**src/rtl/decoder_arbiter.sv**
```systemverilog
// ---------------------------------------------------------------------------
// decoder_arbiter
//
// Purpose
//   Lets NREQ requesters share one decoder. Requests are arbitrated round-robin
//   and only one transaction is in flight at a time. The granted code is held
//   on dec_in for DEC_LAT cycles, dec_out is sampled in the last of those
//   cycles, and the result goes back to the granted requester over a
//   valid/ready handshake.
//
// Parameters
//   NREQ       number of requesters (2..8)
//   CODE_W     decoder input code width
//   DEC_OUT_W  decoder result width
//   DEC_LAT    cycles dec_in is held before dec_out is sampled (1..15)
//
// Ports
//   clock      in   single clock, all state on posedge
//   reset      in   synchronous, active-high
//   req_valid  in   [NREQ]            per-requester request valid
//   req_code   in   [NREQ*CODE_W]     requester i code at [i*CODE_W +: CODE_W]
//   req_ready  out  [NREQ]            one-hot accept, only ever set in IDLE
//   rsp_valid  out  [NREQ]            one-hot result valid (RESP only)
//   rsp_data   out  [DEC_OUT_W]       shared result bus
//   rsp_ready  in   [NREQ]            per-requester result accept
//   dec_in     out  [CODE_W]          code driven to the decoder
//   dec_out    in   [DEC_OUT_W]       decoder result
//   busy       out                    high whenever not IDLE
//
// Optional feature (macro DEC_ARB_STATS_EN)
//   txn_count  out  [16]              completed transactions, saturating
//   last_gnt   out  [$clog2(NREQ)]    requester of the last completed transaction
// ---------------------------------------------------------------------------
module decoder_arbiter #(
    parameter int NREQ      = 4,
    parameter int CODE_W    = 7,
    parameter int DEC_OUT_W = 8,
    parameter int DEC_LAT   = 2
) (
    input  logic                     clock,
    input  logic                     reset,
    input  logic [NREQ-1:0]          req_valid,
    input  logic [NREQ*CODE_W-1:0]   req_code,
    output logic [NREQ-1:0]          req_ready,
    output logic [NREQ-1:0]          rsp_valid,
    output logic [DEC_OUT_W-1:0]     rsp_data,
    input  logic [NREQ-1:0]          rsp_ready,
    output logic [CODE_W-1:0]        dec_in,
    input  logic [DEC_OUT_W-1:0]     dec_out,
    output logic                     busy
`ifdef DEC_ARB_STATS_EN
    ,
    output logic [15:0]              txn_count,
    output logic [$clog2(NREQ)-1:0]  last_gnt
`endif
);

    localparam int IDX_W = $clog2(NREQ);
    localparam int CNT_W = 4;

    typedef enum logic [1:0] {
        ST_IDLE = 2'd0,
        ST_WAIT = 2'd1,
        ST_RESP = 2'd2
    } state_t;

    state_t              state_q,    state_d;
    logic [IDX_W-1:0]    rr_ptr_q,   rr_ptr_d;
    logic [IDX_W-1:0]    gnt_q,      gnt_d;
    logic [CODE_W-1:0]   code_q,     code_d;
    logic [CNT_W-1:0]    wait_cnt_q, wait_cnt_d;
    logic [DEC_OUT_W-1:0] rsp_data_q, rsp_data_d;

    logic [CODE_W-1:0]   code_arr [NREQ];
    logic                grant_found;
    logic [IDX_W-1:0]    grant_idx;
    logic                rsp_done;

    // Split the flat code bus into one lane per requester.
    generate
        for (genvar gi = 0; gi < NREQ; gi++) begin : g_code_lane
            assign code_arr[gi] = req_code[gi*CODE_W +: CODE_W];
        end
    endgenerate

    // Round-robin pick: first valid requester at or after rr_ptr, wrapping.
    always_comb begin
        grant_found = 1'b0;
        grant_idx   = '0;
        for (int k = 0; k < NREQ; k++) begin
            logic [IDX_W-1:0] cand;
            cand = IDX_W'((int'(rr_ptr_q) + k) % NREQ);
            if (!grant_found && req_valid[cand]) begin
                grant_found = 1'b1;
                grant_idx   = cand;
            end
        end
    end

    assign rsp_done = (state_q == ST_RESP) && rsp_ready[gnt_q];

    // Next-state and output logic.
    always_comb begin
        state_d    = state_q;
        rr_ptr_d   = rr_ptr_q;
        gnt_d      = gnt_q;
        code_d     = code_q;
        wait_cnt_d = wait_cnt_q;
        rsp_data_d = rsp_data_q;
        req_ready  = '0;
        rsp_valid  = '0;

        case (state_q)
            ST_IDLE: begin
                if (grant_found) begin
                    // Accept completes this cycle; the code is frozen here so
                    // later changes on req_code cannot reach the decoder.
                    req_ready[grant_idx] = 1'b1;
                    code_d     = code_arr[grant_idx];
                    gnt_d      = grant_idx;
                    wait_cnt_d = CNT_W'(DEC_LAT);
                    state_d    = ST_WAIT;
                end
            end
            ST_WAIT: begin
                wait_cnt_d = wait_cnt_q - 1'b1;
                if (wait_cnt_q == CNT_W'(1)) begin
                    rsp_data_d = dec_out;
                    state_d    = ST_RESP;
                end
            end
            ST_RESP: begin
                rsp_valid[gnt_q] = 1'b1;
                if (rsp_done) begin
                    rr_ptr_d = (gnt_q == IDX_W'(NREQ - 1)) ? '0 : gnt_q + 1'b1;
                    state_d  = ST_IDLE;
                end
            end
            default: begin
                state_d = ST_IDLE;
            end
        endcase
    end

    always_ff @(posedge clock) begin
        if (reset) begin
            state_q    <= ST_IDLE;
            rr_ptr_q   <= '0;
            gnt_q      <= '0;
            code_q     <= '0;
            wait_cnt_q <= '0;
            rsp_data_q <= '0;
        end else begin
            state_q    <= state_d;
            rr_ptr_q   <= rr_ptr_d;
            gnt_q      <= gnt_d;
            code_q     <= code_d;
            wait_cnt_q <= wait_cnt_d;
            rsp_data_q <= rsp_data_d;
        end
    end

    // code_q only changes at accept, so dec_in is a clean register output
    // that keeps its last value outside WAIT.
    assign dec_in   = code_q;
    assign rsp_data = rsp_data_q;
    assign busy     = (state_q != ST_IDLE);

`ifdef DEC_ARB_STATS_EN
    logic [15:0]       txn_count_q, txn_count_d;
    logic [IDX_W-1:0]  last_gnt_q,  last_gnt_d;

    always_comb begin
        txn_count_d = txn_count_q;
        last_gnt_d  = last_gnt_q;
        if (rsp_done) begin
            if (txn_count_q != 16'hFFFF) begin
                txn_count_d = txn_count_q + 16'd1;
            end
            last_gnt_d = gnt_q;
        end
    end

    always_ff @(posedge clock) begin
        if (reset) begin
            txn_count_q <= '0;
            last_gnt_q  <= '0;
        end else begin
            txn_count_q <= txn_count_d;
            last_gnt_q  <= last_gnt_d;
        end
    end

    assign txn_count = txn_count_q;
    assign last_gnt  = last_gnt_q;
`endif

endmodule

```
**config.mk**
```make
export PLATFORM = ihp-sg13g2
export DESIGN_NAME = decoder_arbiter
export DESIGN_NICKNAME = d
export VERILOG_FILES = /design/src/rtl/decoder_arbiter.sv
export SDC_FILE = /design/constraint.sdc
export NUM_CORES = 1
export LEC_CHECK = 0
export BUFFER_PORTS_ARGS = -buffer_cell sg13g2_buf_2
export CAP_MARGIN = 20
export CORE_MARGIN = 20
export CORE_UTILIZATION = 51
export DETAILED_ROUTE_END_ITERATION = 16
export GPL_ROUTABILITY_DRIVEN = 0
export PLACE_DENSITY_LB_ADDON = 0.1
export REMOVE_ABC_BUFFERS = 1
export SYNTH_ARGS = -nofsm -noshare
export SYNTH_HDL_FRONTEND = slang
export SYNTH_SLANG_ARGS = --single-unit
```
**constraint.sdc**
```tcl
create_clock -name clock -period 1.3 [get_ports clock]
set_clock_uncertainty 0.15 [all_clocks]
set_input_delay 0.13 -clock clock [delete_from_list [all_inputs] [get_ports clock]]
set_output_delay 0.13 -clock clock [all_outputs]
set_load 0.02 [all_outputs]
```
# Word level (Yosys, flattened, before mapping)
# Index checks and enable logic that the tools add are counted.
# word_totals
reg_bits,25
in_bits,46
output_inout_bits,24
word_cells,80
# op_classes
n_addsub,5
order_cmp,9
eq_ne,7
n_mux,35
bitwise_logic,1
n_reduce_logical,17
# ops
cell,count
$lt 2x3->1 const B,6
$mux 2,8
$mux 4,4
$bmux 7 s2,1
$mux 7,2
$mux 1,11
$bmux 1 s2,5
$pmux 4 s2,1
$reduce_and 2->1,4
$logic_and 1x1->1,6
$ne 2x2->1 const B,3
$pmux 2 s3,1
$add 2x1->2 const B,2
$add 2x2->2 const B,2
$demux 1 s2,2
$eq 2x2->1 const B,2
$eq 4x1->1 const B,1
$ge 2x1->1 const B,2
$reduce_bool 2->1,2
$sub 4x1->4 const B,1
$ge 3x3->1 const B,1
$logic_not 1->1,3
$not 2->3,1
$reduce_and 3->1,1
2 further kinds,2

# Longest topological paths before layout
# Gate-level depths: netlist (run 1).
# depth
depth_word,18
ltp_mapped,7
mapped_depth_nobuf,5

# Worst setup path before layout (run 1)
# OpenSTA, ideal clock, no wires.
# synth_path
path_kind,register to output
start,register state_q[1]
end,output req_ready[0]
t_arrival_ps,879
required_time_ps,1020
slack_ps,141
path_stages_with_launch,6
cell_sequence,dfrbpq_1 > or2_1 > buf_4 > or2_2 > buf_8 > nor3_1
# synth_via
elab_chain_cells,2
# synth_lines
element,line_no,rtl
"start, declared",67,"state_t state_q, state_d;"
"start signal, assigned",154,state_q <= state_d;
$logic_not 2->1,113,case (state_q)
$mux 4,113,
"end, declared",44,"output logic [NREQ-1:0] req_ready,"
# No other way between the ends.

# Final worst setup path (run 1)
# layout_path
start,register rr_ptr_q[1]
end,output req_ready[1]
# layout_via
elab_chain_cells,18
word_cells_on_any_way,32
# layout_lines
element,line_no,rtl
"start, declared",68,"logic [IDX_W-1:0] rr_ptr_q, rr_ptr_d;"
"start signal, assigned",155,rr_ptr_q <= rr_ptr_d;
branches (longest 16 deep; another with $lt 2x3->1),n/a,
$mux 4 *,115,if (grant_found) begin
$mux 4 *,113,
# Mark *: on every way between the ends. The select of a mux whose other input is x is not followed.

==> report_table.html, run 1 <==
<table>
<tr><th>Metric</th><th>Value</th></tr>
<tr><th colspan="2">Yosys</th></tr>
<tr><td>Gate count of the mapped netlist</td><td>228</td></tr>
<tr><td>Flip-flop and latch count after synthesis</td><td>25</td></tr>
<tr><td>Summed instance area of the synthesized netlist</td><td>3120 µm²</td></tr>
<tr><td>Part of the Yosys area used for sequential elements</td><td>39.3%</td></tr>
<tr><td>Count of yosys warnings during synthesis</td><td>1</td></tr>
<tr><td>Synthesized area divided by synthesized cell count</td><td>13.7 µm²</td></tr>
<tr><td>Number of library cell types mapped by synthesis</td><td>31</td></tr>
<tr><th colspan="2">Floorplan</th></tr>
<tr><td>Core Region</td><td>5580 µm²</td></tr>
<tr><td>Die width</td><td>118 µm</td></tr>
<tr><td>Number of core rows</td><td>19</td></tr>
<tr><td>Height of the chip</td><td>118 µm</td></tr>
<tr><td>Tapcell count</td><td>0</td></tr>
<tr><td>I/O pin count</td><td>70</td></tr>
<tr><td>Die ar.</td><td>14000 µm²</td></tr>
<tr><td>Initial cell density of the core</td><td>55.8%</td></tr>
<tr><th colspan="2">Final layout</th></tr>
<tr><td>Final std cells w/o fill</td><td>357</td></tr>
<tr><td>Core Util, Final</td><td>76.7%</td></tr>
<tr><td>Growth of design area from synthesis to finish</td><td>37.3%</td></tr>
<tr><td>Fraction of layout cells with a size suffix above 1</td><td>29.1%</td></tr>
<tr><td>ANT cells</td><td>0</td></tr>
<tr><td>Area of combinational cells with multiple inputs</td><td>1520 µm²</td></tr>
<tr><td>Net total in the final layout</td><td>402</td></tr>
<tr><td>Fill cell total of the finished layout</td><td>285</td></tr>
<tr><td>Storage cell area</td><td>1230 µm²</td></tr>
<tr><td>Cell area after layout</td><td>4280 µm²</td></tr>
<tr><th colspan="2">Worst setup path</th></tr>
<tr><td>R2R Setup Slk</td><td>50 ps</td></tr>
<tr><td>WP data arrival</td><td>1060 ps</td></tr>
<tr><td>Category of the critical setup timing path</td><td>reg -&gt; out</td></tr>
<tr><td>Critical path data required time</td><td>1020 ps</td></tr>
<tr><td>Maximum net fanout on the critical path</td><td>6</td></tr>
<tr><td>Type of element capturing the critical path</td><td>output pin</td></tr>
<tr><td>Startpoint Class</td><td>flop</td></tr>
<tr><td>Path depth of the worst reg2reg path</td><td>4</td></tr>
<tr><td>Reg-to-reg startpoint</td><td>state_q[0]</td></tr>
<tr><td>Worst R2R End</td><td>dec_in[5]</td></tr>
<tr><th colspan="2">Drt</th></tr>
<tr><td>Via density per instance</td><td>5.16</td></tr>
<tr><td>DRC errors left</td><td>0</td></tr>
<tr><td>Detailed-route via count</td><td>1841</td></tr>
<tr><td>Number of antenna-violating nets in the routed design</td><td>0</td></tr>
<tr><td>Average wire length per cell after detail routing</td><td>20.7 µm</td></tr>
<tr><td>Iteration count of the initial detailed-routing pass</td><td>4</td></tr>
<tr><td>DR iter-0 viols</td><td>115</td></tr>
<tr><td>Routed wire length</td><td>7.40 mm</td></tr>
<tr><th colspan="2">GRT</th></tr>
<tr><td>Vias in the first global route</td><td>1797</td></tr>
<tr><td>Number of antenna violations at the first check in global routing</td><td>0</td></tr>
<tr><td>Pin count of the biggest net entering global routing</td><td>9</td></tr>
<tr><td>Global-route wire length before repair</td><td>11.1 mm</td></tr>
<tr><td>Remaining global-route overflow</td><td>0</td></tr>
<tr><td>Global-route usage over all layers</td><td>7.14%</td></tr>
<tr><th colspan="2">Clock network</th></tr>
<tr><td>Latest clock arrival within the worst-skew pair</td><td>190 ps</td></tr>
<tr><td>CTS sink count</td><td>25</td></tr>
<tr><td>Number of buffers added by the clock tree synthesis step</td><td>5</td></tr>
<tr><td>Clock slew at reported path FFs</td><td>50 ps</td></tr>
<tr><td>H-tree Lvls</td><td>2</td></tr>
<tr><td>TritonCTS clock tree</td><td>built</td></tr>
<tr><td>Clock tree root buffer cell</td><td>sg13g2_buf_4</td></tr>
<tr><td>Clk buf depth</td><td>2</td></tr>
<tr><th colspan="2">Timing</th></tr>
<tr><td>Share of the clock period used by the worst path</td><td>103%</td></tr>
<tr><td>Final Critical Period</td><td>1340 ps</td></tr>
<tr><td>Worst hold slack</td><td>19.4 ps</td></tr>
<tr><td>Final count of hold timing violations</td><td>0</td></tr>
<tr><td>Highest clock rate</td><td>0.749 GHz</td></tr>
<tr><td>Slew at the pin closest to its max-slew limit</td><td>174 ps</td></tr>
<tr><td>Pins over their fanout limit</td><td>0</td></tr>
<tr><td>Final setup vio count</td><td>1</td></tr>
<tr><td>Headroom to the max-slew limit</td><td>93.0%</td></tr>
<tr><td>Worst Setup Slack, final</td><td>-35.7 ps</td></tr>
<tr><td>Unrepaired setup endpoints after global routing</td><td>yes</td></tr>
<tr><td>Slew Limit Fails</td><td>0</td></tr>
<tr><th colspan="2">Place</th></tr>
<tr><td>Post-DP HPWL</td><td>5.77 mm</td></tr>
<tr><td>Count of input and output buffers</td><td>69</td></tr>
<tr><td>Placed Instances</td><td>325</td></tr>
<tr><td>Dpl cell area</td><td>3850 µm²</td></tr>
<tr><th colspan="2">Worst hold path</th></tr>
<tr><td>WHS Path Cells</td><td>4</td></tr>
<tr><td>Hold Path Origin</td><td>reset</td></tr>
<tr><td>End point of the worst hold path</td><td>dec_in[1]</td></tr>
<tr><td>Path type of the worst min-delay path</td><td>in -&gt; reg</td></tr>
<tr><th colspan="2">Pwr</th></tr>
<tr><td>Total power draw</td><td>0.00178 W</td></tr>
<tr><td>Standby leakage power</td><td>102 nW</td></tr>
<tr><td>PD cells</td><td>417 nW/µm²</td></tr>
<tr><td>Peak VDD IR</td><td>3.58 mV</td></tr>
<tr><th colspan="2">Run</th></tr>
<tr><td>Max-Cap Viols</td><td>0</td></tr>
<tr><th colspan="2">Status</th></tr>
<tr><td>Outcome</td><td>complete, but fails checks</td></tr>
<tr><td>Violated checks</td><td>setup timing</td></tr>
</table>
## synthesized netlist by cell type
master           number  area [µm²]
sg13g2_buf_1          5        36.3
sg13g2_mux2_1         7         127
sg13g2_nand2b_1      11        99.8
sg13g2_a21oi_1       23         209
sg13g2_buf_4          3        43.5
sg13g2_or3_1          2        25.4
sg13g2_o21ai_1       33         299
sg13g2_tiehi          1        7.26
sg13g2_nor2b_2        1        12.7
sg13g2_buf_16         1        45.4
sg13g2_dfrbpq_1      25        1220
sg13g2_nor2b_1        4        36.3
sg13g2_buf_2          2        18.1
sg13g2_nor2_1        10        72.6
sg13g2_or2_2          1        10.9
sg13g2_a221oi_1       4        58.1
sg13g2_nand2_1       17         123
sg13g2_nor4_1         1        10.9
sg13g2_buf_8          2        47.2
sg13g2_xnor2_1        1        14.5
sg13g2_inv_1         39         212
sg13g2_a21o_1         2        25.4
sg13g2_nor3_1        15         136
sg13g2_or2_1          2        18.1
sg13g2_a21oi_2        1        14.5
sg13g2_inv_8          1        18.1
sg13g2_nand3_1        2        18.1
sg13g2_a22oi_1        2        21.7
sg13g2_mux4_1         1        38.1
sg13g2_and2_1         8        72.6
sg13g2_nor4_2         1        21.8
## where the power goes
group	internal (W)	switching (W)
sequential	0.00110	0.0000220
combinational	0.000164	0.000177
clock	0.000149	0.000172
total	0.00141	0.000372
## worst max-delay path: stages (launching register included)
cell and delay [ps]:
sg13g2_dfrbpq_2 230, sg13g2_a21oi_2 60, sg13g2_o21ai_1 90, sg13g2_a22oi_1 110, sg13g2_buf_2 120, sg13g2_nor3_2 120
sg13g2_buf_2 130
## metal layers
metal | wire, µm | GRT usage (%)
Metal5 | 20 | 0
Metal4 | 154 | 0.102
Metal2 | 4180 | 19.0
Metal3 | 3050 | 10.5
## cell usage in the layout, fill, tap and decap left out, drive strengths merged, types with 10 or more instances in the layout
cell type | netlist | routed
a21oi | 24 | 24
buf | 13 | 107
dfrbpq | 25 | 25
inv | 40 | 43
nand2 | 17 | 17
nand2b | 11 | 11
nor2 | 10 | 10
nor3 | 15 | 15
o21ai | 33 | 33
tiehi | 1 | 25
## cell type report
class | instances | area share, %
clock buffers | 5 | 1.69
tie cells | 25 | 4.24
multi-input cells | 149 | 35.5
inverters | 40 | 5.51
clock inverters | 3 | 0.381
flip-flops and latches | 25 | 28.7
repair buffers | 110 | 24.0
## kinds of logic after synthesis
family          count (synthesis)  share of synthesized area [%]
simple gates                   75                           21.1
buf+inv                        53                           13.5
compound gates                 65                           20.1
other cells                     1                          0.233
mux                             8                           5.29
xor+xnor                        1                          0.465
flops                          25                           39.3
## registers in the layout, indices dropped and copies added, names as in the netlist
| name | count |
|---|---|
| rr_ptr_q | 2 |
| dec_in | 7 |
| wait_cnt_q | 4 |
| gnt_q | 2 |
| rsp_data | 8 |
| state_q | 2 |
## worst max-delay path by stage
stage,cells past startpoint,start,to
floorplan,5,rr_ptr_q[1],req_ready[0]
global placement,6,state_q[0],rsp_data[0]
detailed placement,6,state_q[0],rsp_data[4]
CTS,6,rr_ptr_q[0],req_ready[1]
global route,6,rr_ptr_q[1],req_ready[1]
finish,6,rr_ptr_q[1],req_ready[1]
## per-stage QoR
stage                     setup slack (ps)  TNS [ps]
final                                -35.7     -35.7
after global routing                  -125      -361
after CTS                            -16.0     -16.0
after detailed placement              38.3         0
after global placement                20.8         0
after floorplan                      -92.2      -548
## timing repair
action | in CTS | in global routing
pin swaps | 6 | 6
hold buffers | 8 | 0
gates resized for setup | 8 | 17
setup buffers | 9 | 9
hold endpoints to repair | 8 | 0
endpoints found under the setup margin | 3 | 21
Power figures use the tool's default switching activity.
==> run 2, diff against run 1 <==
--- a/config.mk
+++ b/config.mk
@@ -7,7 +7,6 @@
 export LEC_CHECK = 0
 export BUFFER_PORTS_ARGS = -buffer_cell sg13g2_buf_2
 export CAP_MARGIN = 20
-export CORE_MARGIN = 20
 export CORE_UTILIZATION = 51
 export DETAILED_ROUTE_END_ITERATION = 16
 export GPL_ROUTABILITY_DRIVEN = 0
==> report_table.html, run 2 (same netlist as run 1, synthesis figures left out) <==
<table>
<tr><th>Metric</th><th>Value</th></tr>
<tr><th colspan="2">Run</th></tr>
<tr><td>Max-Cap Viols</td><td>0</td></tr>
<tr><th colspan="2">Place</th></tr>
<tr><td>Dpl ws</td><td>-81.2 ps</td></tr>
<tr><td>Count of input and output buffers</td><td>69</td></tr>
<tr><td>Placed Instances</td><td>328</td></tr>
<tr><td>Post-DP HPWL</td><td>5.46 mm</td></tr>
<tr><th colspan="2">Pwr</th></tr>
<tr><td>Total power draw</td><td>0.00178 W</td></tr>
<tr><td>Standby leakage power</td><td>124 nW</td></tr>
<tr><td>PD cells</td><td>419 nW/µm²</td></tr>
<tr><td>Peak VDD IR</td><td>4.22 mV</td></tr>
<tr><th colspan="2">Floorplan</th></tr>
<tr><td>Height of the chip</td><td>113 µm</td></tr>
<tr><td>Die ar.</td><td>12800 µm²</td></tr>
<tr><td>Number of core rows</td><td>20</td></tr>
<tr><td>Core Region</td><td>5880 µm²</td></tr>
<tr><td>Initial cell density of the core</td><td>53.1%</td></tr>
<tr><td>I/O pin count</td><td>70</td></tr>
<tr><td>Tapcell count</td><td>0</td></tr>
<tr><td>Die width</td><td>113 µm</td></tr>
<tr><th colspan="2">Worst setup path</th></tr>
<tr><td>Maximum net fanout on the critical path</td><td>4</td></tr>
<tr><td>Reg-to-reg startpoint</td><td>rr_ptr_q[0]</td></tr>
<tr><td>WP data arrival</td><td>1050 ps</td></tr>
<tr><td>First element of the critical path</td><td>rr_ptr_q[0]</td></tr>
<tr><td>Critical path data required time</td><td>1020 ps</td></tr>
<tr><td>Category of the critical setup timing path</td><td>reg -&gt; out</td></tr>
<tr><td>Startpoint Class</td><td>flop</td></tr>
<tr><td>Type of element capturing the critical path</td><td>output pin</td></tr>
<tr><th colspan="2">Timing</th></tr>
<tr><td>Setup Total Neg Slack</td><td>-32.1 ps</td></tr>
<tr><td>Highest clock rate</td><td>0.753 GHz</td></tr>
<tr><td>Worst hold slack</td><td>42.1 ps</td></tr>
<tr><td>Headroom to the max-slew limit</td><td>92.1%</td></tr>
<tr><td>Pins over their fanout limit</td><td>0</td></tr>
<tr><td>Final Critical Period</td><td>1330 ps</td></tr>
<tr><td>Final setup vio count</td><td>2</td></tr>
<tr><td>Slew at the pin closest to its max-slew limit</td><td>197 ps</td></tr>
<tr><td>Slew Limit Fails</td><td>0</td></tr>
<tr><td>Share of the clock period used by the worst path</td><td>102%</td></tr>
<tr><td>Worst Setup Slack, final</td><td>-28.2 ps</td></tr>
<tr><td>Final count of hold timing violations</td><td>0</td></tr>
<tr><td>Unrepaired setup endpoints after global routing</td><td>yes</td></tr>
<tr><th colspan="2">GRT</th></tr>
<tr><td>Number of antenna violations at the first check in global routing</td><td>0</td></tr>
<tr><td>Global-route usage over all layers</td><td>7.55%</td></tr>
<tr><td>Vias in the first global route</td><td>1732</td></tr>
<tr><td>Remaining global-route overflow</td><td>0</td></tr>
<tr><td>Global-route wire length before repair</td><td>10.8 mm</td></tr>
<tr><td>Pin count of the biggest net entering global routing</td><td>9</td></tr>
<tr><th colspan="2">Drt</th></tr>
<tr><td>DRT Metal2 WL</td><td>3.99 mm</td></tr>
<tr><td>Via density per instance</td><td>5.06</td></tr>
<tr><td>Top sig layer</td><td>Metal4</td></tr>
<tr><td>Iteration count of the initial detailed-routing pass</td><td>4</td></tr>
<tr><td>DRC errors left</td><td>0</td></tr>
<tr><td>Metal4 layer wire length in the routed design</td><td>161 µm</td></tr>
<tr><td>Number of antenna-violating nets in the routed design</td><td>0</td></tr>
<tr><td>Detailed-route via count</td><td>1792</td></tr>
<tr><td>Average wire length per cell after detail routing</td><td>19.7 µm</td></tr>
<tr><td>Routed wire length</td><td>6.98 mm</td></tr>
<tr><td>DR iter-0 viols</td><td>117</td></tr>
<tr><td>DR WL Metal3</td><td>2.83 mm</td></tr>
<tr><th colspan="2">Clock network</th></tr>
<tr><td>CTS sink count</td><td>25</td></tr>
<tr><td>Number of buffers added by the clock tree synthesis step</td><td>5</td></tr>
<tr><td>H-tree Lvls</td><td>2</td></tr>
<tr><td>Clk buf depth</td><td>2</td></tr>
<tr><td>Clock tree root buffer cell</td><td>sg13g2_buf_4</td></tr>
<tr><td>Clock slew at reported path FFs</td><td>50 ps</td></tr>
<tr><td>Latest clock arrival within the worst-skew pair</td><td>190 ps</td></tr>
<tr><td>TritonCTS clock tree</td><td>built</td></tr>
<tr><th colspan="2">Final layout</th></tr>
<tr><td>Fraction of layout cells with a size suffix above 1</td><td>28.0%</td></tr>
<tr><td>Net total in the final layout</td><td>399</td></tr>
<tr><td>Most frequent standard cell in the layout excluding fill and tap cells</td><td>sg13g2_buf_2</td></tr>
<tr><td>Most used cells in the layout excluding fill and tap cells</td><td>sg13g2_buf_2 (77), sg13g2_inv_1 (41), sg13g2_o21ai_1 (33)</td></tr>
<tr><td>Number of flip-flops in the largest register</td><td>8</td></tr>
<tr><td>ANT cells</td><td>0</td></tr>
<tr><td>Fill cell total of the finished layout</td><td>301</td></tr>
<tr><td>Growth of design area from synthesis to finish</td><td>36.3%</td></tr>
<tr><td>Area of combinational cells with multiple inputs</td><td>1490 µm²</td></tr>
<tr><td>Storage cell area</td><td>1230 µm²</td></tr>
<tr><td>Final std cells w/o fill</td><td>354</td></tr>
<tr><th colspan="2">Status</th></tr>
<tr><td>Violated checks</td><td>setup timing</td></tr>
<tr><td>Outcome</td><td>complete, but fails checks</td></tr>
<tr><th colspan="2">Worst hold path</th></tr>
<tr><td>Path type of the worst min-delay path</td><td>in -&gt; reg</td></tr>
<tr><td>Hold Path Origin</td><td>req_code[4]</td></tr>
</table>
## run 2: cell count changes in the layout (fill, tap and decap cells not counted), sizes merged
cell         delta
buf             -4
dlygate4sd3     +1
## run 2: critical path: stages (launching register included)
cell and delay [ps]:
sg13g2_dfrbpq_2 220, sg13g2_inv_4 40, sg13g2_a221oi_1 150, sg13g2_o21ai_1 150
sg13g2_buf_2 120, sg13g2_nor3_2 60, sg13g2_buf_2 110
## run 2: layout make-up
cell class,instances,share of cell area [%]
clock buffer,5,1.71
multi-input combinational,149,35.1
inverter,40,5.55
sequential,25,28.9
clock inverter,3,0.384
tie,25,4.27
timing repair buffer,107,24.0
## run 2: per-layer routing
layer,global-route usage [%],vias up
Metal1,-,993
Metal2,20.3,764
Metal3,10.9,35
Metal4,0.151,0
Metal5,0,-
## run 2: where the power goes
part	switching, W	internal [W]
clock	0.000169	0.000149
combinational	0.000174	0.000166
sequential	0.0000214	0.00110
total	0.000365	0.00141
## run 2: what timing repair did
item	4_1_cts	5_1_grt
hold buffers	9	0
gates resized for setup	11	13
endpoints found under the hold margin	9	0
setup endpoints to repair	10	17
setup buffers	7	4
cloned	0	0
pin swaps	5	7
## run 2: path summary, 6_finish.rpt
| kind | to | slack (ps) | depth (start not counted) |
|---|---|---|---|
| max | req_ready[1] | -30 | 6 |
| min | dec_in[4] | 40 | 4 |
| max reg2reg | dec_in[1] | 0 | 7 |
| min reg2reg | rsp_data[2] | 160 | 2 |
## run 2: metrics by stage
step	instance area, µm²	utilization, %
floorplan	3100	-
global placement	3880	66.0
detailed placement	3880	66.0
CTS	4200	71.5
global route	4250	72.3
finish	4250	72.3
==> run 3, diff against run 2 <==
--- a/config.mk
+++ b/config.mk
@@ -7,7 +7,8 @@
 export LEC_CHECK = 0
 export BUFFER_PORTS_ARGS = -buffer_cell sg13g2_buf_2
 export CAP_MARGIN = 20
-export CORE_UTILIZATION = 51
+export CORE_ASPECT_RATIO = 1.1
+export CORE_UTILIZATION = 46
 export DETAILED_ROUTE_END_ITERATION = 16
 export GPL_ROUTABILITY_DRIVEN = 0
 export PLACE_DENSITY_LB_ADDON = 0.1
@@ -15,3 +16,4 @@
 export SYNTH_ARGS = -nofsm -noshare
 export SYNTH_HDL_FRONTEND = slang
 export SYNTH_SLANG_ARGS = --single-unit
+export TNS_END_PERCENT = 100
==> constraint.sdc (replaced) <==
create_clock -name clock -period 1.1 [get_ports clock]
set_clock_uncertainty 0.15 [all_clocks]
set_input_delay 0.11 -clock clock [delete_from_list [all_inputs] [get_ports clock]]
set_output_delay 0.11 -clock clock [all_outputs]
set_load 0.02 [all_outputs]
==> report_table.html, run 3 (same netlist as run 1, synthesis figures left out) <==
<table>
<tr><th>Metric</th><th>Value</th></tr>
<tr><th colspan="2">GRT</th></tr>
<tr><td>Number of antenna violations at the first check in global routing</td><td>0</td></tr>
<tr><td>Remaining global-route overflow</td><td>0</td></tr>
<tr><td>Pin count of the biggest net entering global routing</td><td>9</td></tr>
<tr><td>Global-route usage over all layers</td><td>7.81%</td></tr>
<tr><td>Vias in the first global route</td><td>1971</td></tr>
<tr><td>Global-route wire length before repair</td><td>12.1 mm</td></tr>
<tr><th colspan="2">Timing</th></tr>
<tr><td>Share of the clock period used by the worst path</td><td>123%</td></tr>
<tr><td>Pins over their fanout limit</td><td>0</td></tr>
<tr><td>Highest clock rate</td><td>0.736 GHz</td></tr>
<tr><td>Worst Setup Slack, final</td><td>-258 ps</td></tr>
<tr><td>Final setup vio count</td><td>26</td></tr>
<tr><td>Slew at the pin closest to its max-slew limit</td><td>224 ps</td></tr>
<tr><td>Final count of hold timing violations</td><td>0</td></tr>
<tr><td>Setup Total Neg Slack</td><td>-3330 ps</td></tr>
<tr><td>Final Critical Period</td><td>1360 ps</td></tr>
<tr><td>Headroom to the max-slew limit</td><td>91.1%</td></tr>
<tr><td>Unrepaired setup endpoints after global routing</td><td>yes</td></tr>
<tr><td>Slew Limit Fails</td><td>0</td></tr>
<tr><th colspan="2">Worst setup path</th></tr>
<tr><td>WP data arrival</td><td>1100 ps</td></tr>
<tr><td>Most frequent CP cell</td><td>sg13g2_buf_2</td></tr>
<tr><td>Path depth of the worst reg2reg path</td><td>7</td></tr>
<tr><td>First element of the critical path</td><td>rr_ptr_q[1]</td></tr>
<tr><td>Crit path cell chain</td><td>buf_1 -&gt; a21oi_1 -&gt; o21ai_1 -&gt; a22oi_1 -&gt; buf_2 -&gt; nor3_2 -&gt; buf_2</td></tr>
<tr><td>Critical path data required time</td><td>840 ps</td></tr>
<tr><td>Capture point of the critical path</td><td>req_ready[0]</td></tr>
<tr><td>Reg-to-reg startpoint</td><td>rr_ptr_q[1]</td></tr>
<tr><td>Worst R2R End</td><td>dec_in[1]</td></tr>
<tr><td>Category of the critical setup timing path</td><td>reg -&gt; out</td></tr>
<tr><td>Maximum net fanout on the critical path</td><td>6</td></tr>
<tr><td>Cell family with most CP delay</td><td>buffers and inverters</td></tr>
<tr><td>R2R Setup Slk</td><td>-200 ps</td></tr>
<tr><td>Total stage count of the critical path</td><td>7</td></tr>
<tr><td>Startpoint Class</td><td>flop</td></tr>
<tr><td>Buf+Inv Stages, Crit Path</td><td>3</td></tr>
<tr><td>Slowest stage cell, crit path</td><td>sg13g2_dfrbpq_2</td></tr>
<tr><td>Type of element capturing the critical path</td><td>output pin</td></tr>
<tr><td>Slowest stage delay, CP</td><td>220 ps</td></tr>
<tr><th colspan="2">Floorplan</th></tr>
<tr><td>Height of the chip</td><td>121 µm</td></tr>
<tr><td>Initial cell density of the core</td><td>47.9%</td></tr>
<tr><td>Core Region</td><td>6510 µm²</td></tr>
<tr><td>Number of core rows</td><td>22</td></tr>
<tr><td>Die ar.</td><td>13800 µm²</td></tr>
<tr><td>I/O pin count</td><td>70</td></tr>
<tr><td>Die width</td><td>114 µm</td></tr>
<tr><td>Tapcell count</td><td>0</td></tr>
<tr><th colspan="2">Pwr</th></tr>
<tr><td>Part of the power in combinational logic</td><td>22.5%</td></tr>
<tr><td>Peak VDD IR</td><td>3.45 mV</td></tr>
<tr><td>Total power draw</td><td>0.00221 W</td></tr>
<tr><td>PD cells</td><td>455 nW/µm²</td></tr>
<tr><td>Sw Share</td><td>21.4%</td></tr>
<tr><td>Standby leakage power</td><td>139 nW</td></tr>
<tr><td>Share of power burned in registers</td><td>60.0%</td></tr>
<tr><td>Int Pwr</td><td>0.00173 W</td></tr>
<tr><td>Clock group share of total power</td><td>17.5%</td></tr>
<tr><td>Net switching power of the design</td><td>0.000472 W</td></tr>
<tr><th colspan="2">Final layout</th></tr>
<tr><td>Most used cells in the layout excluding fill and tap cells</td><td>sg13g2_buf_2 (78), sg13g2_buf_1 (42), sg13g2_inv_1 (40)</td></tr>
<tr><td>Core Util, Final</td><td>74.4%</td></tr>
<tr><td>Net total in the final layout</td><td>434</td></tr>
<tr><td>Number of flip-flops in the largest register</td><td>8</td></tr>
<tr><td>Most frequent standard cell in the layout excluding fill and tap cells</td><td>sg13g2_buf_2</td></tr>
<tr><td>Fraction of layout cells with a size suffix above 1</td><td>36.2%</td></tr>
<tr><td>Growth of design area from synthesis to finish</td><td>55.3%</td></tr>
<tr><td>ANT cells</td><td>0</td></tr>
<tr><th colspan="2">Drt</th></tr>
<tr><td>Number of antenna-violating nets in the routed design</td><td>0</td></tr>
<tr><td>Via density per instance</td><td>4.97</td></tr>
<tr><td>Average wire length per cell after detail routing</td><td>19.9 µm</td></tr>
<tr><td>DR iter-0 viols</td><td>108</td></tr>
<tr><td>Routed wire length</td><td>7.75 mm</td></tr>
<tr><td>DRC errors left</td><td>0</td></tr>
<tr><td>Detailed-route via count</td><td>1935</td></tr>
<tr><td>Iteration count of the initial detailed-routing pass</td><td>5</td></tr>
<tr><th colspan="2">Clock network</th></tr>
<tr><td>TritonCTS clock tree</td><td>built</td></tr>
<tr><td>Number of buffers added by the clock tree synthesis step</td><td>5</td></tr>
<tr><td>Clock tree root buffer cell</td><td>sg13g2_buf_4</td></tr>
<tr><td>Latest clock arrival within the worst-skew pair</td><td>190 ps</td></tr>
<tr><td>CTS sink count</td><td>25</td></tr>
<tr><td>Clk buf depth</td><td>2</td></tr>
<tr><td>Clock slew at reported path FFs</td><td>50 ps</td></tr>
<tr><td>H-tree Lvls</td><td>2</td></tr>
<tr><th colspan="2">Status</th></tr>
<tr><td>Violated checks</td><td>setup timing</td></tr>
<tr><td>Outcome</td><td>complete, but fails checks</td></tr>
<tr><th colspan="2">Place</th></tr>
<tr><td>Post-DP HPWL</td><td>5.78 mm</td></tr>
<tr><td>Count of input and output buffers</td><td>69</td></tr>
<tr><th colspan="2">Run</th></tr>
<tr><td>Max-Cap Viols</td><td>0</td></tr>
<tr><th colspan="2">Worst hold path</th></tr>
<tr><td>Path type of the worst min-delay path</td><td>in -&gt; reg</td></tr>
</table>
-- run 3: cell types whose count changed in the layout (fill, tap and decap cells not counted), moves of 3 or more --
cell / change
sg13g2_nor3_1: -4
sg13g2_nor2_1: -3
sg13g2_nand2_2: +11
sg13g2_buf_8: +9
sg13g2_a21oi_1: -8
sg13g2_nand2_1: -11
sg13g2_nor3_2: +4
sg13g2_nor2_2: +3
sg13g2_buf_1: +23
sg13g2_a21oi_2: +8
-- run 3: layer usage --
| layer | global-route usage [%] | up-vias | routed length, µm | part of all wire (%) |
|---|---|---|---|---|
| Metal1 | - | 1066 | - | - |
| Metal2 | 21.4 | 820 | 4460 | 57 |
| Metal3 | 11.1 | 49 | 3020 | 39 |
| Metal4 | 0 | 0 | 273 | 3.5 |
| Metal5 | 0 | - | 0 | 0 |
-- run 3: area by class of cell --
class | instances | area [µm²]
clock buffer | 5 | 72.6
multi-input combinational | 149 | 1630
sequential | 25 | 1230
timing repair buffer | 142 | 1470
fill | 324 | 1660
inverter | 40 | 238
tie | 25 | 181
clock inverter | 3 | 16.3
-- run 3: through the flow --
| stage | std cells | setup slack, ps | hold slack [ps] | area, µm² |
|---|---|---|---|---|
| final | 389 | -258 | 16.4 | 4840 |
| after global placement | 358 | -82.5 | 135 | 4170 |
| after floorplan | 239 | -272 | 12.7 | 3100 |
| after CTS | 387 | -218 | 11.7 | 4730 |
| after global routing | 389 | -319 | 12.0 | 4840 |
| after detailed placement | 358 | -132 | 140 | 4170 |
-- run 3: power by group through the flow --
stage | Combinational (W) | Clock (W) | Sequential, W
3_5_place_dp | 0.000408 | 0 | 0.00133
4_1_cts | 0.000474 | 0.000400 | 0.00132
5_1_grt | 0.000541 | 0.000431 | 0.00133
3_3_place_gp | 0.000404 | 0 | 0.00133
2_1_floorplan | 0.000176 | 0 | 0.00136
6_report | 0.000496 | 0.000386 | 0.00132
-- run 3: what timing repair did --
action                                 CTS  global route
setup endpoints to repair               26            31
endpoints found under the hold margin   11             0
setup buffers                           16             8
hold buffers                             9             0
gates resized for setup                 43            20
pin swaps                               21            10
-- run 3: worst reg2reg max path, stage by stage, from the launching register on --
cell,delay [ps]
sg13g2_dfrbpq_2,220
sg13g2_buf_1,80
sg13g2_a21oi_1,60
sg13g2_o21ai_1,100
sg13g2_a22oi_1,110
sg13g2_buf_1,90
sg13g2_or3_1,230
sg13g2_o21ai_1,130
-- run 3: worst min path at each step --
stage,start,to,slack (ps),cells past startpoint
global route,req_code[2],dec_in[2],10,4
global placement,dec_out[7],rsp_data[7],130,3
finish,reset,dec_in[0],20,4
floorplan,reset,gnt_q[1],10,1
detailed placement,dec_out[7],rsp_data[7],140,3
CTS,req_code[2],dec_in[2],10,4
